Note: the PDK is modified. The flow below ran on IHP SG13G2 with a modified .lib file, in which the cells' delays, pin capacitances and power were randomly rescaled. The results are therefore not those of the original IHP SG13G2. The other PDK files (.lef, .gds, wire RC) are unchanged.

**config.mk**
```make
export PLATFORM = ihp-sg13g2
export DESIGN_NAME = if_id_pipe_reg
export DESIGN_NICKNAME = d
export VERILOG_FILES = /design/src/rtl/if_id_pipe_reg.sv
export SDC_FILE = /design/constraint.sdc
export NUM_CORES = 1
export LEC_CHECK = 0
export ABC_AREA = 1
export BUFFER_PORTS_ARGS = -buffer_cell sg13g2_buf_2
export CORE_MARGIN = 24
export CORE_UTILIZATION = 60
export CTS_CLUSTER_DIAMETER = 50
export DETAILED_ROUTE_END_ITERATION = 10
export LIB_FILES = /design/modified/sg13g2_stdcell_typ_1p20V_25C.lib
export PLACE_DENSITY_LB_ADDON = 0.15
export SKIP_LAST_GASP = 1
export SLEW_MARGIN = 30
export SYNTH_ARGS = -nofsm -noshare
export SYNTH_HDL_FRONTEND = slang
export SYNTH_SLANG_ARGS = --single-unit
```
**constraint.sdc**
```tcl
create_clock -name clk -period 1.3 [get_ports clk]
set_input_delay 0.13 -clock clk [delete_from_list [all_inputs] [get_ports clk]]
set_output_delay 0.13 -clock clk [all_outputs]
set_load 0.01 [all_outputs]
```
**src/rtl/if_id_pipe_reg.sv**
```systemverilog
// IF->ID pipeline register with valid/ready handshake and a one-entry skid buffer.
// Entries move fetch->decode with one cycle of latency and full throughput; the skid
// register absorbs the single entry that arrives while decode stalls, so ready_if is a
// pure function of registered state.
// Optional feature macro: PERF_CNT_EN adds saturating stall/bubble counters and the
// stall_cnt / bubble_cnt ports.
// Handshake: a transfer happens on a rising edge where valid and ready are both high;
// a producer holding valid high keeps its data stable until that transfer.
module if_id_pipe_reg #(
    parameter int                     pc_width    = 10,
    parameter int                     instr_width = 16,
    parameter logic [instr_width-1:0] nop_instr   = {instr_width{1'b0}},
    parameter int                     cnt_width   = 16
) (
    input  logic                   clk,
    input  logic                   rst,
    input  logic                   flush,
    input  logic [pc_width-1:0]    pc_if,
    input  logic [instr_width-1:0] instr_if,
    input  logic                   valid_if,
    output logic                   ready_if,
    output logic [pc_width-1:0]    pc_id,
    output logic [instr_width-1:0] instr_id,
    output logic                   valid_id,
    input  logic                   ready_id
`ifdef PERF_CNT_EN
    ,
    output logic [cnt_width-1:0]   stall_cnt,
    output logic [cnt_width-1:0]   bubble_cnt
`endif
);

    // EMPTY: nothing valid; FULL: main holds the output entry; SKID: main and skid both hold
    typedef enum logic [1:0] {
        EMPTY = 2'd0,
        FULL  = 2'd1,
        SKID  = 2'd2
    } state_t;

    // Counter width must be usable even when the counters are compiled out
    if (cnt_width < 1) begin : g_bad_cnt_width
        $error("cnt_width must be at least 1");
    end

    state_t                 state_q, state_d;
    logic [pc_width-1:0]    main_pc_q, main_pc_d;
    logic [instr_width-1:0] main_instr_q, main_instr_d;
    logic [pc_width-1:0]    skid_pc_q, skid_pc_d;
    logic [instr_width-1:0] skid_instr_q, skid_instr_d;

    // Handshake outputs come only from registered state, so ready_id never reaches ready_if
    assign ready_if = (state_q != SKID);
    assign valid_id = (state_q != EMPTY);
    assign pc_id    = main_pc_q;
    assign instr_id = main_instr_q;

    // Next-state and datapath loads; flush empties the pipe but keeps the last PC visible
    always_comb begin
        state_d      = state_q;
        main_pc_d    = main_pc_q;
        main_instr_d = main_instr_q;
        skid_pc_d    = skid_pc_q;
        skid_instr_d = skid_instr_q;
        if (flush) begin
            state_d      = EMPTY;
            main_instr_d = nop_instr;
            skid_pc_d    = {pc_width{1'b0}};
            skid_instr_d = {instr_width{1'b0}};
        end else begin
            case (state_q)
                EMPTY: begin
                    if (valid_if) begin
                        main_pc_d    = pc_if;
                        main_instr_d = instr_if;
                        state_d      = FULL;
                    end
                end
                FULL: begin
                    if (valid_if && ready_id) begin
                        main_pc_d    = pc_if;
                        main_instr_d = instr_if;
                    end else if (valid_if) begin
                        skid_pc_d    = pc_if;
                        skid_instr_d = instr_if;
                        state_d      = SKID;
                    end else if (ready_id) begin
                        state_d = EMPTY;
                    end
                end
                SKID: begin
                    if (ready_id) begin
                        main_pc_d    = skid_pc_q;
                        main_instr_d = skid_instr_q;
                        state_d      = FULL;
                    end
                end
                default: begin
                    state_d = EMPTY;
                end
            endcase
        end
    end

    // State and data registers with synchronous reset
    always_ff @(posedge clk) begin
        if (rst) begin
            state_q      <= EMPTY;
            main_pc_q    <= {pc_width{1'b0}};
            main_instr_q <= nop_instr;
            skid_pc_q    <= {pc_width{1'b0}};
            skid_instr_q <= {instr_width{1'b0}};
        end else begin
            state_q      <= state_d;
            main_pc_q    <= main_pc_d;
            main_instr_q <= main_instr_d;
            skid_pc_q    <= skid_pc_d;
            skid_instr_q <= skid_instr_d;
        end
    end

`ifdef PERF_CNT_EN
    localparam logic [cnt_width-1:0] cnt_one = {{(cnt_width-1){1'b0}}, 1'b1};

    logic [cnt_width-1:0] stall_cnt_q, stall_cnt_d;
    logic [cnt_width-1:0] bubble_cnt_q, bubble_cnt_d;

    assign stall_cnt  = stall_cnt_q;
    assign bubble_cnt = bubble_cnt_q;

    // Saturating counts of stalled and empty output cycles; flush does not clear them
    always_comb begin
        stall_cnt_d  = stall_cnt_q;
        bubble_cnt_d = bubble_cnt_q;
        if (valid_id && !ready_id && !(&stall_cnt_q)) begin
            stall_cnt_d = stall_cnt_q + cnt_one;
        end
        if (!valid_id && !(&bubble_cnt_q)) begin
            bubble_cnt_d = bubble_cnt_q + cnt_one;
        end
    end

    // Counter registers, cleared only by reset
    always_ff @(posedge clk) begin
        if (rst) begin
            stall_cnt_q  <= {cnt_width{1'b0}};
            bubble_cnt_q <= {cnt_width{1'b0}};
        end else begin
            stall_cnt_q  <= stall_cnt_d;
            bubble_cnt_q <= bubble_cnt_d;
        end
    end
`endif

endmodule

```
**ihp-sg13g2_excerpts/config.mk**
```make
# Excerpt of ihp-sg13g2/config.mk
# A value set with ?= is a default, which the design's own settings replace.
export DONT_USE_CELLS += \
sg13g2_lgcp_1 \
sg13g2_sighold \
sg13g2_slgcp_1 \
sg13g2_dfrbp_2
export CORE_MARGIN ?= 17.5
export PLACE_DENSITY ?= 0.65
export MIN_ROUTING_LAYER    ?= Metal2
export MAX_ROUTING_LAYER    ?= Metal5
```
**ihp-sg13g2_excerpts/tech.lef**
```lef
# Excerpt of ihp-sg13g2/lef/sg13g2_tech.lef
LAYER Metal2
  TYPE ROUTING ;
  DIRECTION VERTICAL ;
  PITCH 0.48 ;
  WIDTH 0.20 ;
END Metal2
LAYER Metal3
  TYPE ROUTING ;
  DIRECTION HORIZONTAL ;
  PITCH 0.42 ;
  WIDTH 0.20 ;
END Metal3
LAYER Metal4
  TYPE ROUTING ;
  DIRECTION VERTICAL ;
  PITCH 0.48 ;
  WIDTH 0.20 ;
END Metal4
LAYER Metal5
  TYPE ROUTING ;
  DIRECTION HORIZONTAL ;
  PITCH 0.42 ;
  WIDTH 0.20 ;
END Metal5
# Excerpt of ihp-sg13g2/lef/sg13g2_stdcell.lef
SITE CoreSite
  CLASS CORE ;
  SIZE 0.48 BY 3.78 ;
END CoreSite
```
**ihp-sg13g2_excerpts/setRC.tcl**
```tcl
# Excerpt of ihp-sg13g2/setRC.tcl
# Resistance in kohm and capacitance in pF, per um of wire. Final timing uses extracted values instead.
set_layer_rc -layer Metal2 -resistance 2.53519E-03 -capacitance 1.69121E-04
set_layer_rc -layer Metal3 -resistance 1.54329E-03 -capacitance 1.82832E-04
set_layer_rc -layer Metal4 -resistance 6.31424E-04 -capacitance 1.66454E-04
set_layer_rc -layer Metal5 -resistance 6.84051E-04 -capacitance 8.57431E-05
set_wire_rc -signal -resistance 2.07259E-03 -capacitance 1.73072E-04
set_wire_rc -clock -resistance 2.48603E-03 -capacitance 1.44812E-04
```
**ihp-sg13g2_excerpts/modified/cells.lib**
```liberty
/* modified .lib (not the original values) */
/* An excerpt, not the whole library; the values are the modified ones that the flow read. It holds,
   for a selection of cell families, the type with the most total area after synthesis of run 1. It
   also covers part of the worst setup path after layout of run 1. Delay tables are given for some
   arcs of that path, cut to the rows and columns near its slews and loads. The other tables are
   samples, cut to their first index points. Everything else is left out. */
/* /design/modified/sg13g2_stdcell_typ_1p20V_25C.lib (modified) */
library (sg13g2_stdcell_typ_1p20V_25C) {
  delay_model : table_lookup;
  capacitive_load_unit (1,pf);
  leakage_power_unit : "1pW";
  time_unit : "1ns";
  voltage_unit : "1V";
  nom_voltage : 1.2;
  power_lut_template (POWER_7x7ds1) {
    variable_1 : input_transition_time;
    variable_2 : total_output_net_capacitance;
  }
  lu_table_template (TIMING_DELAY_7x7ds1) {
    variable_1 : input_net_transition;
    variable_2 : total_output_net_capacitance;
  }
  power_lut_template (passive_POWER_7x1ds1) {
    variable_1 : input_transition_time;
  }
  cell (sg13g2_a21oi_1) {
    area : 9.072;
    cell_leakage_power : 74.41;
    pin (Y) {
      direction : "output";
      function : "!((A1*A2)+B1)";
      timing () {
        related_pin : "A1";
        timing_sense : negative_unate;
        timing_type : combinational;
        cell_rise (TIMING_DELAY_7x7ds1) {
          index_1 ("0.0186, 0.0966");
          index_2 ("0.001, 0.0234");
          values ( \
            "0.0239242, 0.0911385", \
            "0.0370504, 0.107693" \
          );
        }
      }
      internal_power () {
        related_pin : "B1";
        rise_power (POWER_7x7ds1) {
          index_1 ("0.0186, 0.0966");
          index_2 ("0.001, 0.0234, 0.039");
          values ( \
            "0.00330717, 0.00396702, 0.00390615", \
            "0.00321951, 0.00360002, 0.00367084" \
          );
        }
      }
    }
    pin (A1) {
      direction : "input";
      capacitance : 0.00301392;
      rise_capacitance : 0.00298592;
      fall_capacitance : 0.00304192;
    }
    pin (A2) {
      direction : "input";
      capacitance : 0.00304949;
      rise_capacitance : 0.00309582;
      fall_capacitance : 0.00300316;
    }
    pin (B1) {
      direction : "input";
      capacitance : 0.00287829;
      rise_capacitance : 0.0029488;
      fall_capacitance : 0.00280779;
    }
  }
  cell (sg13g2_and2_1) {
    area : 9.072;
    cell_leakage_power : 61.9245;
    pin (X) {
      direction : "output";
      function : "(A*B)";
      timing () {
        related_pin : "A";
        timing_sense : positive_unate;
        timing_type : combinational;
        cell_rise (TIMING_DELAY_7x7ds1) {
          index_1 ("0.0186, 0.0966, 0.174");
          index_2 ("0.001, 0.0234");
          values ( \
            "0.0358006, 0.0729443", \
            "0.0531831, 0.0908523", \
            "0.0645899, 0.102705" \
          );
        }
      }
    }
    pin (A) {
      direction : "input";
      capacitance : 0.00277139;
      rise_capacitance : 0.00277336;
      fall_capacitance : 0.00276941;
    }
    pin (B) {
      direction : "input";
      capacitance : 0.00276437;
      rise_capacitance : 0.00282256;
      fall_capacitance : 0.00270619;
    }
  }
  cell (sg13g2_buf_1) {
    area : 7.2576;
    pin (X) {
      direction : "output";
      function : "A";
      timing () {
        related_pin : "A";
        timing_sense : positive_unate;
        timing_type : combinational;
        cell_rise (TIMING_DELAY_7x7ds1) {
          index_1 ("0.0186, 0.0966, 0.174");
          index_2 ("0.0234, 0.039, 0.0648");
          values ( \
            "0.0980178, 0.135057, 0.196196", \
            "0.126844, 0.163944, 0.224986", \
            "0.145162, 0.182192, 0.243337" \
          );
        }
      }
    }
    pin (A) {
      direction : "input";
      capacitance : 0.00212759;
      rise_capacitance : 0.00215517;
      fall_capacitance : 0.00210001;
    }
  }
  cell (sg13g2_buf_2) {
    area : 9.072;
    pin (X) {
      direction : "output";
      function : "A";
      timing () {
        related_pin : "A";
        timing_sense : positive_unate;
        timing_type : combinational;
        cell_fall (TIMING_DELAY_7x7ds1) {
          index_1 ("0.0186, 0.0966");
          index_2 ("0.001, 0.0468");
          values ( \
            "0.0518905, 0.104183", \
            "0.0827294, 0.136127" \
          );
        }
      }
    }
    pin (A) {
      direction : "input";
      capacitance : 0.0024621;
      rise_capacitance : 0.00250322;
      fall_capacitance : 0.00242099;
    }
  }
  cell (sg13g2_buf_8) {
    area : 23.5872;
    cell_leakage_power : 477.956;
    pin (X) {
      direction : "output";
      function : "A";
    }
    pin (A) {
      direction : "input";
      capacitance : 0.00805183;
      rise_capacitance : 0.00818632;
      fall_capacitance : 0.00791736;
    }
  }
  cell (sg13g2_dfrbpq_1) {
    area : 48.9888;
    cell_leakage_power : 270.573;
    pin (Q) {
      direction : "output";
      function : "IQ";
      timing () {
        related_pin : "CLK";
        timing_sense : non_unate;
        timing_type : rising_edge;
        cell_rise (TIMING_DELAY_7x7ds1) {
          index_1 ("0.0186, 0.0966");
          index_2 ("0.039, 0.0648, 0.108");
          values ( \
            "0.230439, 0.292966, 0.396967", \
            "0.263727, 0.325942, 0.430012" \
          );
        }
      }
    }
    pin (CLK) {
      direction : "input";
      capacitance : 0.00332362;
      rise_capacitance : 0.00356322;
      fall_capacitance : 0.00304408;
      internal_power () {
        rise_power (passive_POWER_7x1ds1) {
          index_1 ("0.0186, 0.0966");
          values ( \
            "0.0113782, 0.0109803" \
          );
        }
      }
    }
    pin (D) {
      direction : "input";
      capacitance : 0.00170354;
      rise_capacitance : 0.00169144;
      fall_capacitance : 0.00171566;
    }
    pin (RESET_B) {
      direction : "input";
      capacitance : 0.00610399;
      rise_capacitance : 0.00611591;
      fall_capacitance : 0.00609406;
    }
    ff (IQ,IQN) {
      clear : "RESET_B'";
      clocked_on : "CLK";
      next_state : "D";
    }
  }
  cell (sg13g2_inv_1) {
    area : 5.4432;
    cell_leakage_power : 59.223;
    pin (Y) {
      direction : "output";
      function : "!(A)";
      timing () {
        related_pin : "A";
        timing_sense : negative_unate;
        timing_type : combinational;
        cell_fall (TIMING_DELAY_7x7ds1) {
          index_1 ("0.0186, 0.0966, 0.174, 0.3294");
          index_2 ("0.001, 0.0234, 0.039");
          values ( \
            "0.0178954, 0.0649334, 0.0959472", \
            "0.0357158, 0.106065, 0.139934", \
            "0.0453661, 0.136706, 0.176555", \
            "0.0575713, 0.182556, 0.233962" \
          );
        }
      }
    }
    pin (A) {
      direction : "input";
      capacitance : 0.00312552;
      rise_capacitance : 0.00318193;
      fall_capacitance : 0.00306912;
    }
  }
  cell (sg13g2_inv_4) {
    area : 10.8864;
    pin (Y) {
      direction : "output";
      function : "!(A)";
      timing () {
        related_pin : "A";
        timing_sense : negative_unate;
        timing_type : combinational;
        cell_fall (TIMING_DELAY_7x7ds1) {
          index_1 ("0.0966, 0.174");
          index_2 ("0.001, 0.0936");
          values ( \
            "0.0287823, 0.105909", \
            "0.0359405, 0.136464" \
          );
        }
      }
    }
    pin (A) {
      direction : "input";
      capacitance : 0.012231;
      rise_capacitance : 0.0124503;
      fall_capacitance : 0.0120116;
    }
  }
  cell (sg13g2_nand2_2) {
    area : 10.8864;
    cell_leakage_power : 75.4796;
    pin (Y) {
      direction : "output";
      function : "!(A*B)";
      timing () {
        related_pin : "A";
        timing_sense : negative_unate;
        timing_type : combinational;
        cell_rise (TIMING_DELAY_7x7ds1) {
          index_1 ("0.0186, 0.0966");
          index_2 ("0.001, 0.0468, 0.078");
          values ( \
            "0.0181959, 0.0771569, 0.115759", \
            "0.034685, 0.115123, 0.155065" \
          );
        }
      }
    }
    pin (A) {
      direction : "input";
      capacitance : 0.00687769;
      rise_capacitance : 0.00699159;
      fall_capacitance : 0.00676381;
    }
    pin (B) {
      direction : "input";
      capacitance : 0.00702715;
      rise_capacitance : 0.00732134;
      fall_capacitance : 0.00673296;
    }
  }
  cell (sg13g2_nor2_1) {
    area : 7.2576;
    cell_leakage_power : 76.2896;
    pin (Y) {
      direction : "output";
      function : "!(A+B)";
      internal_power () {
        related_pin : "B";
        rise_power (POWER_7x7ds1) {
          index_1 ("0.0186, 0.0966, 0.174");
          index_2 ("0.001, 0.0234");
          values ( \
            "0.0021685, 0.0025741", \
            "0.00208752, 0.0023282", \
            "0.00223711, 0.00230673" \
          );
        }
      }
    }
    pin (A) {
      direction : "input";
      capacitance : 0.00307109;
      rise_capacitance : 0.0030423;
      fall_capacitance : 0.00309987;
    }
    pin (B) {
      direction : "input";
      capacitance : 0.00294825;
      rise_capacitance : 0.0030227;
      fall_capacitance : 0.00287379;
    }
  }
  cell (sg13g2_nor2_2) {
    area : 10.8864;
    pin (Y) {
      direction : "output";
      function : "!(A+B)";
      timing () {
        related_pin : "B";
        timing_sense : negative_unate;
        timing_type : combinational;
        cell_rise (TIMING_DELAY_7x7ds1) {
          index_1 ("0.0186, 0.0966");
          index_2 ("0.001, 0.0234, 0.039, 0.0648");
          values ( \
            "0.0186365, 0.0595903, 0.086985, 0.131857", \
            "0.0309509, 0.0799452, 0.107955, 0.153141" \
          );
        }
      }
    }
    pin (A) {
      direction : "input";
      capacitance : 0.00586135;
      rise_capacitance : 0.00581518;
      fall_capacitance : 0.00590753;
    }
    pin (B) {
      direction : "input";
      capacitance : 0.00566036;
      rise_capacitance : 0.00580863;
      fall_capacitance : 0.00551209;
    }
  }
  cell (sg13g2_tiehi) {
    area : 7.2576;
    cell_leakage_power : 26.7104;
    pin (L_HI) {
      direction : "output";
      function : "1";
    }
  }
  cell (sg13g2_xnor2_1) {
    area : 14.5152;
    cell_leakage_power : 163.604;
    pin (Y) {
      direction : "output";
      function : "!(A^B)";
      timing () {
        related_pin : "A";
        timing_sense : non_unate;
        timing_type : combinational;
        cell_rise (TIMING_DELAY_7x7ds1) {
          index_1 ("0.0186, 0.0966, 0.174");
          index_2 ("0.001, 0.0234, 0.039");
          values ( \
            "0.0266541, 0.0913434, 0.13541", \
            "0.0401495, 0.107106, 0.151351", \
            "0.0485331, 0.12072, 0.165347" \
          );
        }
      }
    }
    pin (A) {
      direction : "input";
      capacitance : 0.00584666;
      rise_capacitance : 0.00588118;
      fall_capacitance : 0.00581214;
    }
    pin (B) {
      direction : "input";
      capacitance : 0.00529184;
      rise_capacitance : 0.00531399;
      fall_capacitance : 0.00526969;
    }
  }
}
```
Results with the modified .lib:
### Cells and area after synthesis of run 1, for the excerpt's cell types

Instances and area:

| cell type | number | total area (sq um) |
|---|---|---|
| dfrbpq_1 | 54 | 2645.4 |
| nor2_1 | 95 | 689.5 |
| a21oi_1 | 74 | 671.3 |
| inv_1 | 42 | 228.6 |
| and2_1 | 17 | 154.2 |
| buf_8 | 4 | 94.3 |
| buf_2 | 10 | 90.7 |
| buf_1 | 8 | 58.1 |
| nor2_2 | 4 | 43.5 |
| xnor2_1 | 1 | 14.5 |
| inv_4 | 1 | 10.9 |
| nand2_2 | 1 | 10.9 |
| tiehi | 1 | 7.3 |
| other types (6) | 43 | 444.5 |
| all cells | 355 | 5163.7 |

### Worst setup path after layout of run 1, arc by arc

With extracted wires. A load is pins plus wire; the timer also models wire resistance, so a delay can differ from the table's value at that load.

| start of the path | value |
|---|---|
| kind | register -> output |
| clock arrival at the launching flip-flop | 0.1907 ns |

Arcs:

| cell type | timing arc | edge in and out | input wire delay (ns) | input slew (ns) | output load (pF) | cell delay (ns) | arrival at the output (ns) |
|---|---|---|---|---|---|---|---|
| dfrbpq_1 | CLK->Q | rise->rise | 0.0000 | 0.0436 | 0.0449 | 0.2552 | 0.4459 |
| inv_4 | A->Y | rise->fall | 0.0006 | 0.1625 | 0.0185 | 0.0531 | 0.4995 |
| nor2_2 | B->Y | fall->rise | 0.0004 | 0.0373 | 0.0246 | 0.0664 | 0.5663 |
| buf_1 | A->X | rise->rise | 0.0002 | 0.0704 | 0.0320 | 0.1374 | 0.7039 |
| buf_1 | A->X | rise->rise | 0.0005 | 0.1158 | 0.0296 | 0.1459 | 0.8503 |
| inv_1 | A->Y | rise->fall | 0.0003 | 0.1077 | 0.0030 | 0.0437 | 0.8943 |
| buf_2 | A->X | fall->fall | 0.0000 | 0.0287 | 0.0135 | 0.0701 | 0.9645 |

| at the end point | value |
|---|---|
| data arrival time | 0.9647 ns |
| required time | 1.1700 ns |
| path slack | 0.2053 ns |

Results with the modified .lib:
==> results of run 1 <==
-- cell type report --
type / count / share of cell area (%)
clock buffer: 11 / 2.55
inverter: 44 / 3.95
multi-input combinational: 234 / 32.3
sequential: 54 / 42.3
tie: 54 / 6.27
timing repair buffer: 94 / 12.6
-- tightest hold or removal path, stage by stage --
cell    delay (ps)
buf_2           60
nor2_1          40
nor3_1          20
-- cells in the final DEF, fill, tap and decap left out --
cell and instances:
a21oi_1 74, a22oi_1 1, and2_1 17, buf_1 36, buf_2 58, buf_4 11, dfrbpq_1 54, inv_1 42
inv_2 1, inv_4 1, nand2_2 1, nor2_1 95, nor2_2 4, nor2b_1 12, nor3_1 14, nor3_2 5
nor4_1 10, tiehi 54, xnor2_1 1
-- path summary, 6_finish.rpt --
path | to | slack, ps | from | depth (start not counted)
setup / recovery | ready_if | 210 | state_q[1] | 6
setup reg to reg | instr_id[7] | 290 | state_q[1] | 9
hold / removal | skid_instr_q[15] | 70 | instr_if[15] | 3
hold reg to reg | skid_instr_q[15] | 230 | skid_instr_q[15] | 2
-- cells in the mapped netlist, types with 4 or more instances --
cell type	number	area share, %
inv_1	42	4.4
buf_1	8	1.1
nor2_2	4	0.84
and2_1	17	3.0
buf_8	4	1.8
nor4_1	10	2.1
nor2b_1	12	2.1
a21oi_1	74	13
dfrbpq_1	54	51
buf_2	10	1.8
nor2_1	95	13
nor3_2	5	1.6
nor3_1	14	2.5
-- state kept, by name, indices dropped and copies added, names as in the netlist --
name          count
instr_id         16
pc_id            10
skid_instr_q     16
skid_pc_q        10
state_q           2
-- layer usage --
layer | part of all wire, % | GRT usage, %
Metal4 | 5.0 | 0.0935
Metal3 | 42 | 11.1
Metal5 | 0.070 | 0
Metal2 | 53 | 18.7
-- through the flow --
step	power [mW]	worst slack [ps]	hold WS, ps
final	3.56	205	74.2
after global routing	3.69	97.2	57.1
after CTS	3.58	198	64.7
after detailed placement	2.76	336	218
after global placement	2.75	416	214
after floorplan	2.65	638	205
-- power by group through the flow --
stage                     Clock (mW)  Combinational [mW]  Sequential [mW]
after floorplan                    0               0.227             2.42
after global placement             0               0.333             2.42
after detailed placement           0               0.345             2.42
after CTS                      0.845               0.347             2.39
after global routing           0.910               0.388             2.39
final                          0.827               0.348             2.39
-- cell families after synthesis --
kind of cell,synth area share [%]
other,0.141
xor gates and xnor gates,0.281
DFF,51.2
AOI/OAI and AO/OA,13.2
and+or+nand+nor,25.7
buffers and inverters,9.49
==> flow_metrics.tcl, run 1 <==
set metrics [dict create \
    dp_hpwl_um 8220 \
    hp-class "primary input to flip-flop" \
    critical-path-max-stage-delay_ps 260 \
    post-route-drc-count 0 \
    via_per_inst 5.19 \
    crit_buf_inv 5 \
    pwr_density_cell_nw_per_um2 570 \
    maxCapViolCount 0 \
    pwr-share-comb_pct 9.8 \
    syn-instance-count 355 \
    regArea_um2 2650 \
    ir_drop_uv 4900 \
    layout.cells.non_filler 491 \
    power_switching_mw 0.585 \
    num_rows 23 \
    taps 0 \
    yosysWarnings 1 \
    finalSetupViolCount 0 \
    hold_viol 0 \
    syn_to_final_growth_pct 21.1 \
    nFillCells 391 \
    wl_per_cell_um 20.5 \
    cts_setup_buffers 0 \
    die_area_um2 19800 \
    ys.flop_type "dfrbpq_1" \
    ys_ff_latch 54 \
    mappedNetlistArea_um2 5160 \
    cts-resized-gates 0 \
    cp_common_cell "buf_1" \
    worst-slew-pin-transition_ps 162 \
    intPower_mw 2.98 \
    ant_nets 0 \
    drt-total-wl_um 10000 \
    antenna_found_initial 0 \
    place_congestion 0.504 \
    arrival_ps 960 \
    firstDrtPassIters 4 \
    stdcell_area_um2 6250 \
    start_util_pct 64.1 \
    clk_latency_ps 190 \
    place_area_um2 6090 \
    chipWidth_um 141 \
    end_kind "output pin" \
    crit_fanout 8 \
    crit_required_ps 1170 \
    cts_made_buffers 9 \
    dpl.cell_count 480 \
    p_leak_nw 78.2 \
    portBuffers 58 \
    critPathSlowestCell "dfrbpq_1" \
    grt_pass1_wl_um 16300 \
    clockPowerShare_pct 23.2 \
    cts_hold_buf 0 \
    seq_area_frac_synth_pct 51.2 \
    core_area_um2 8050 \
    antenna_cells 0 \
    cts_tree "done" \
    slew-limit-headroom_pct 93.5 \
    synth_cell_types 19 \
    die_h_um 141 \
    drive_above_1_share_pct 16.5 \
    final_core_util_pct 77.6 \
    multi_input_area_um2 2020 \
    criticalPathCategory "flip-flop to output pin" \
    clockBufferDepth 2 \
    avgSynthCellArea_um2 14.5 \
    rsz0062_at_grt "no" \
    fin_setup_tns_ps 0 \
    drv_slew 0 \
    grt-ovfl-total 0 \
    ioPinCount 59 \
    status "finished, final reports clean" \
    max_freq_ghz 0.913 \
    drv_fanout 0 \
    dr_wl_metal3_um 4220 \
    p_seq_share_pct 67.0 \
    switching_share_pct 16.4 \
    clock_sinks 54 \
    clkTransAtPathRegs_ps 40 \
    vias 2547 \
    period_share_pct 84.2 \
    first_global_vias 2638 \
    path_cells "inv_4 > nor2_2 > buf_1 > buf_1 > inv_1 > buf_2" \
    h-tree-depth 3 \
    track_usage_pct 7.25 \
    fin_worst_skew_ps 6.84 \
    path_delay_family "buffers and inverters" \
    cts-root-buf "buf_4" \
    drt_iter0_markers 249 \
    period_needed_ps 1090 \
    start_kind "flip-flop" \
    wl_metal4_um 499 \
    grt_start_max_net_pins 9 \
    nets 522 \
    wl_metal2_um 5310 \
]
(Power assumes the default switching activity.)
==> run 2, diff against run 1 <==
--- a/config.mk
+++ b/config.mk
@@ -8,7 +8,7 @@
 export ABC_AREA = 1
 export BUFFER_PORTS_ARGS = -buffer_cell sg13g2_buf_2
 export CORE_MARGIN = 24
-export CORE_UTILIZATION = 60
+export CORE_UTILIZATION = 50
 export CTS_CLUSTER_DIAMETER = 50
 export DETAILED_ROUTE_END_ITERATION = 10
 export LIB_FILES = /design/modified/sg13g2_stdcell_typ_1p20V_25C.lib
==> constraint.sdc (replaced) <==
create_clock -name clk -period 1 [get_ports clk]
set_input_delay 0.1 -clock clk [delete_from_list [all_inputs] [get_ports clk]]
set_output_delay 0.1 -clock clk [all_outputs]
set_load 0.01 [all_outputs]
Results with the modified .lib:
==> flow_metrics.tcl, run 2 (synthesis results as in run 1) <==
set metrics [dict create \
    hp-class "primary input to flip-flop" \
    track_usage_pct 6.13 \
    worstReg2RegEnd "skid_instr_q[11]" \
    place_area_um2 6090 \
    min_from "instr_if[15]" \
    maxCapViolCount 0 \
    min_path_cells 3 \
    grt_start_max_net_pins 9 \
    drt_iter0_markers 87 \
    mostFrequentLayoutCells "nor2_1 (95), a21oi_1 (74), buf_2 (61)" \
    ff2ff_setup_slack_ps 130 \
    timing.rr.start "state_q[0]" \
    h-tree-depth 3 \
    chipWidth_um 150 \
    clock_sinks 54 \
    grt-ovfl-total 0 \
    ioPinCount 59 \
    die_h_um 150 \
    max_freq_ghz 1.11 \
    drv_fanout 0 \
    crit_fanout 8 \
    die_area_um2 22400 \
    firstDrtPassIters 4 \
    p_seq_share_pct 67.0 \
    period_share_pct 89.8 \
    clkTransAtPathRegs_ps 50 \
    hold_viol 0 \
    hold_path_end "skid_instr_q[15]" \
    ant_nets 0 \
    grt_pass1_wl_um 15500 \
    holdWs_ps 33.3 \
    first_global_vias 2621 \
    stdcell_area_um2 6250 \
    fin_setup_tns_ps 0 \
    fin_worst_skew_ps 6.94 \
    nets 521 \
    final_common_cell "nor2_1" \
    portBuffers 58 \
    drv_slew 0 \
    ir_drop_uv 5580 \
    end_kind "output pin" \
    via_per_inst 5.08 \
    clk_latency_ps 200 \
    r2r_cells 8 \
    status "finished, final reports clean" \
    antenna_found_initial 0 \
    syn_to_final_growth_pct 21.1 \
    worst-slew-pin-transition_ps 151 \
    dp_hpwl_um 7640 \
    dpl.cell_count 479 \
    rsz0062_at_grt "no" \
    start_util_pct 51.9 \
    finalSetupViolCount 0 \
    cts_made_buffers 9 \
    pwr_density_cell_nw_per_um2 740 \
    pwr-share-comb_pct 9.6 \
    antenna_cells 0 \
    place_congestion 0.476 \
    post-route-drc-count 0 \
    wl_per_cell_um 19.6 \
    num_rows 26 \
    drt-total-wl_um 9620 \
    cts-root-buf "buf_4" \
    core_area_um2 9950 \
    crit_required_ps 900 \
    criticalPathCategory "flip-flop to output pin" \
    start_kind "flip-flop" \
    intPower_mw 3.87 \
    layout.cells.non_filler 490 \
    switching_share_pct 16.4 \
    clockBufferDepth 2 \
    taps 0 \
    cts_tree "done" \
    period_needed_ps 898 \
    vias 2488 \
    clockPowerShare_pct 23.4 \
    slew-limit-headroom_pct 94.0 \
    final_core_util_pct 62.8 \
    power_switching_mw 0.758 \
    arrival_ps 800 \
    drive_above_1_share_pct 17.3 \
    p_leak_nw 132 \
]
==> run 2: power groups by stage <==
stage	combinational [mW]	clock (mW)	sequential, mW
4_1_cts	0.443	1.11	3.10
3_3_place_gp	0.433	0	3.14
3_5_place_dp	0.441	0	3.14
6_report	0.443	1.08	3.10
2_1_floorplan	0.294	0	3.15
5_1_grt	0.503	1.19	3.10
==> run 2: worst max path at each step <==
| stage | endpoint | from | slack (ps) | cells past startpoint |
|---|---|---|---|---|
| floorplan | pc_id[1] | state_q[1] | 340 | 8 |
| global placement | skid_instr_q[14] | state_q[0] | 200 | 8 |
| detailed placement | skid_instr_q[11] | state_q[0] | 160 | 8 |
| CTS | ready_if | state_q[1] | 50 | 6 |
| global route | ready_if | state_q[1] | 30 | 6 |
| finish | ready_if | state_q[1] | 100 | 6 |
==> run 2: metrics by stage <==
stage	setup WS, ps	total power [mW]
5_1_grt	30.5	4.80
3_5_place_dp	155	3.58
6_report	102	4.63
3_3_place_gp	200	3.57
2_1_floorplan	338	3.44
4_1_cts	53.7	4.66
==> run 2: critical path, stage by stage, from the launching register on <==
cell and delay [ps]:
dfrbpq_2 210, inv_4 40, nor2_2 50, buf_2 110
buf_1 90, inv_1 30, buf_2 70
==> run 2: final cells by class <==
class / instances / area (µm²)
clock buffer: 11 / 160
tie: 54 / 392
timing repair buffer: 93 / 786
multi-input combinational: 234 / 2020
sequential: 54 / 2650
inverter: 44 / 247
fill: 556 / 3700
==> run 2: routing by layer <==
metal   global-route usage (%)  routed length, µm  part of all wire, %  vias up
Metal1                       -                  -                    -     1391
Metal2                    16.0               5430                   56     1069
Metal3                    9.31               4060                   42       28
Metal5                       0                  0                    0        -
Metal4                       0                121                  1.3        0
==> run 2: what timing repair did <==
action,CTS,global route
setup buffers,0,0
hold buffers,0,0
resized for setup,0,1
setup endpoints to repair,0,1
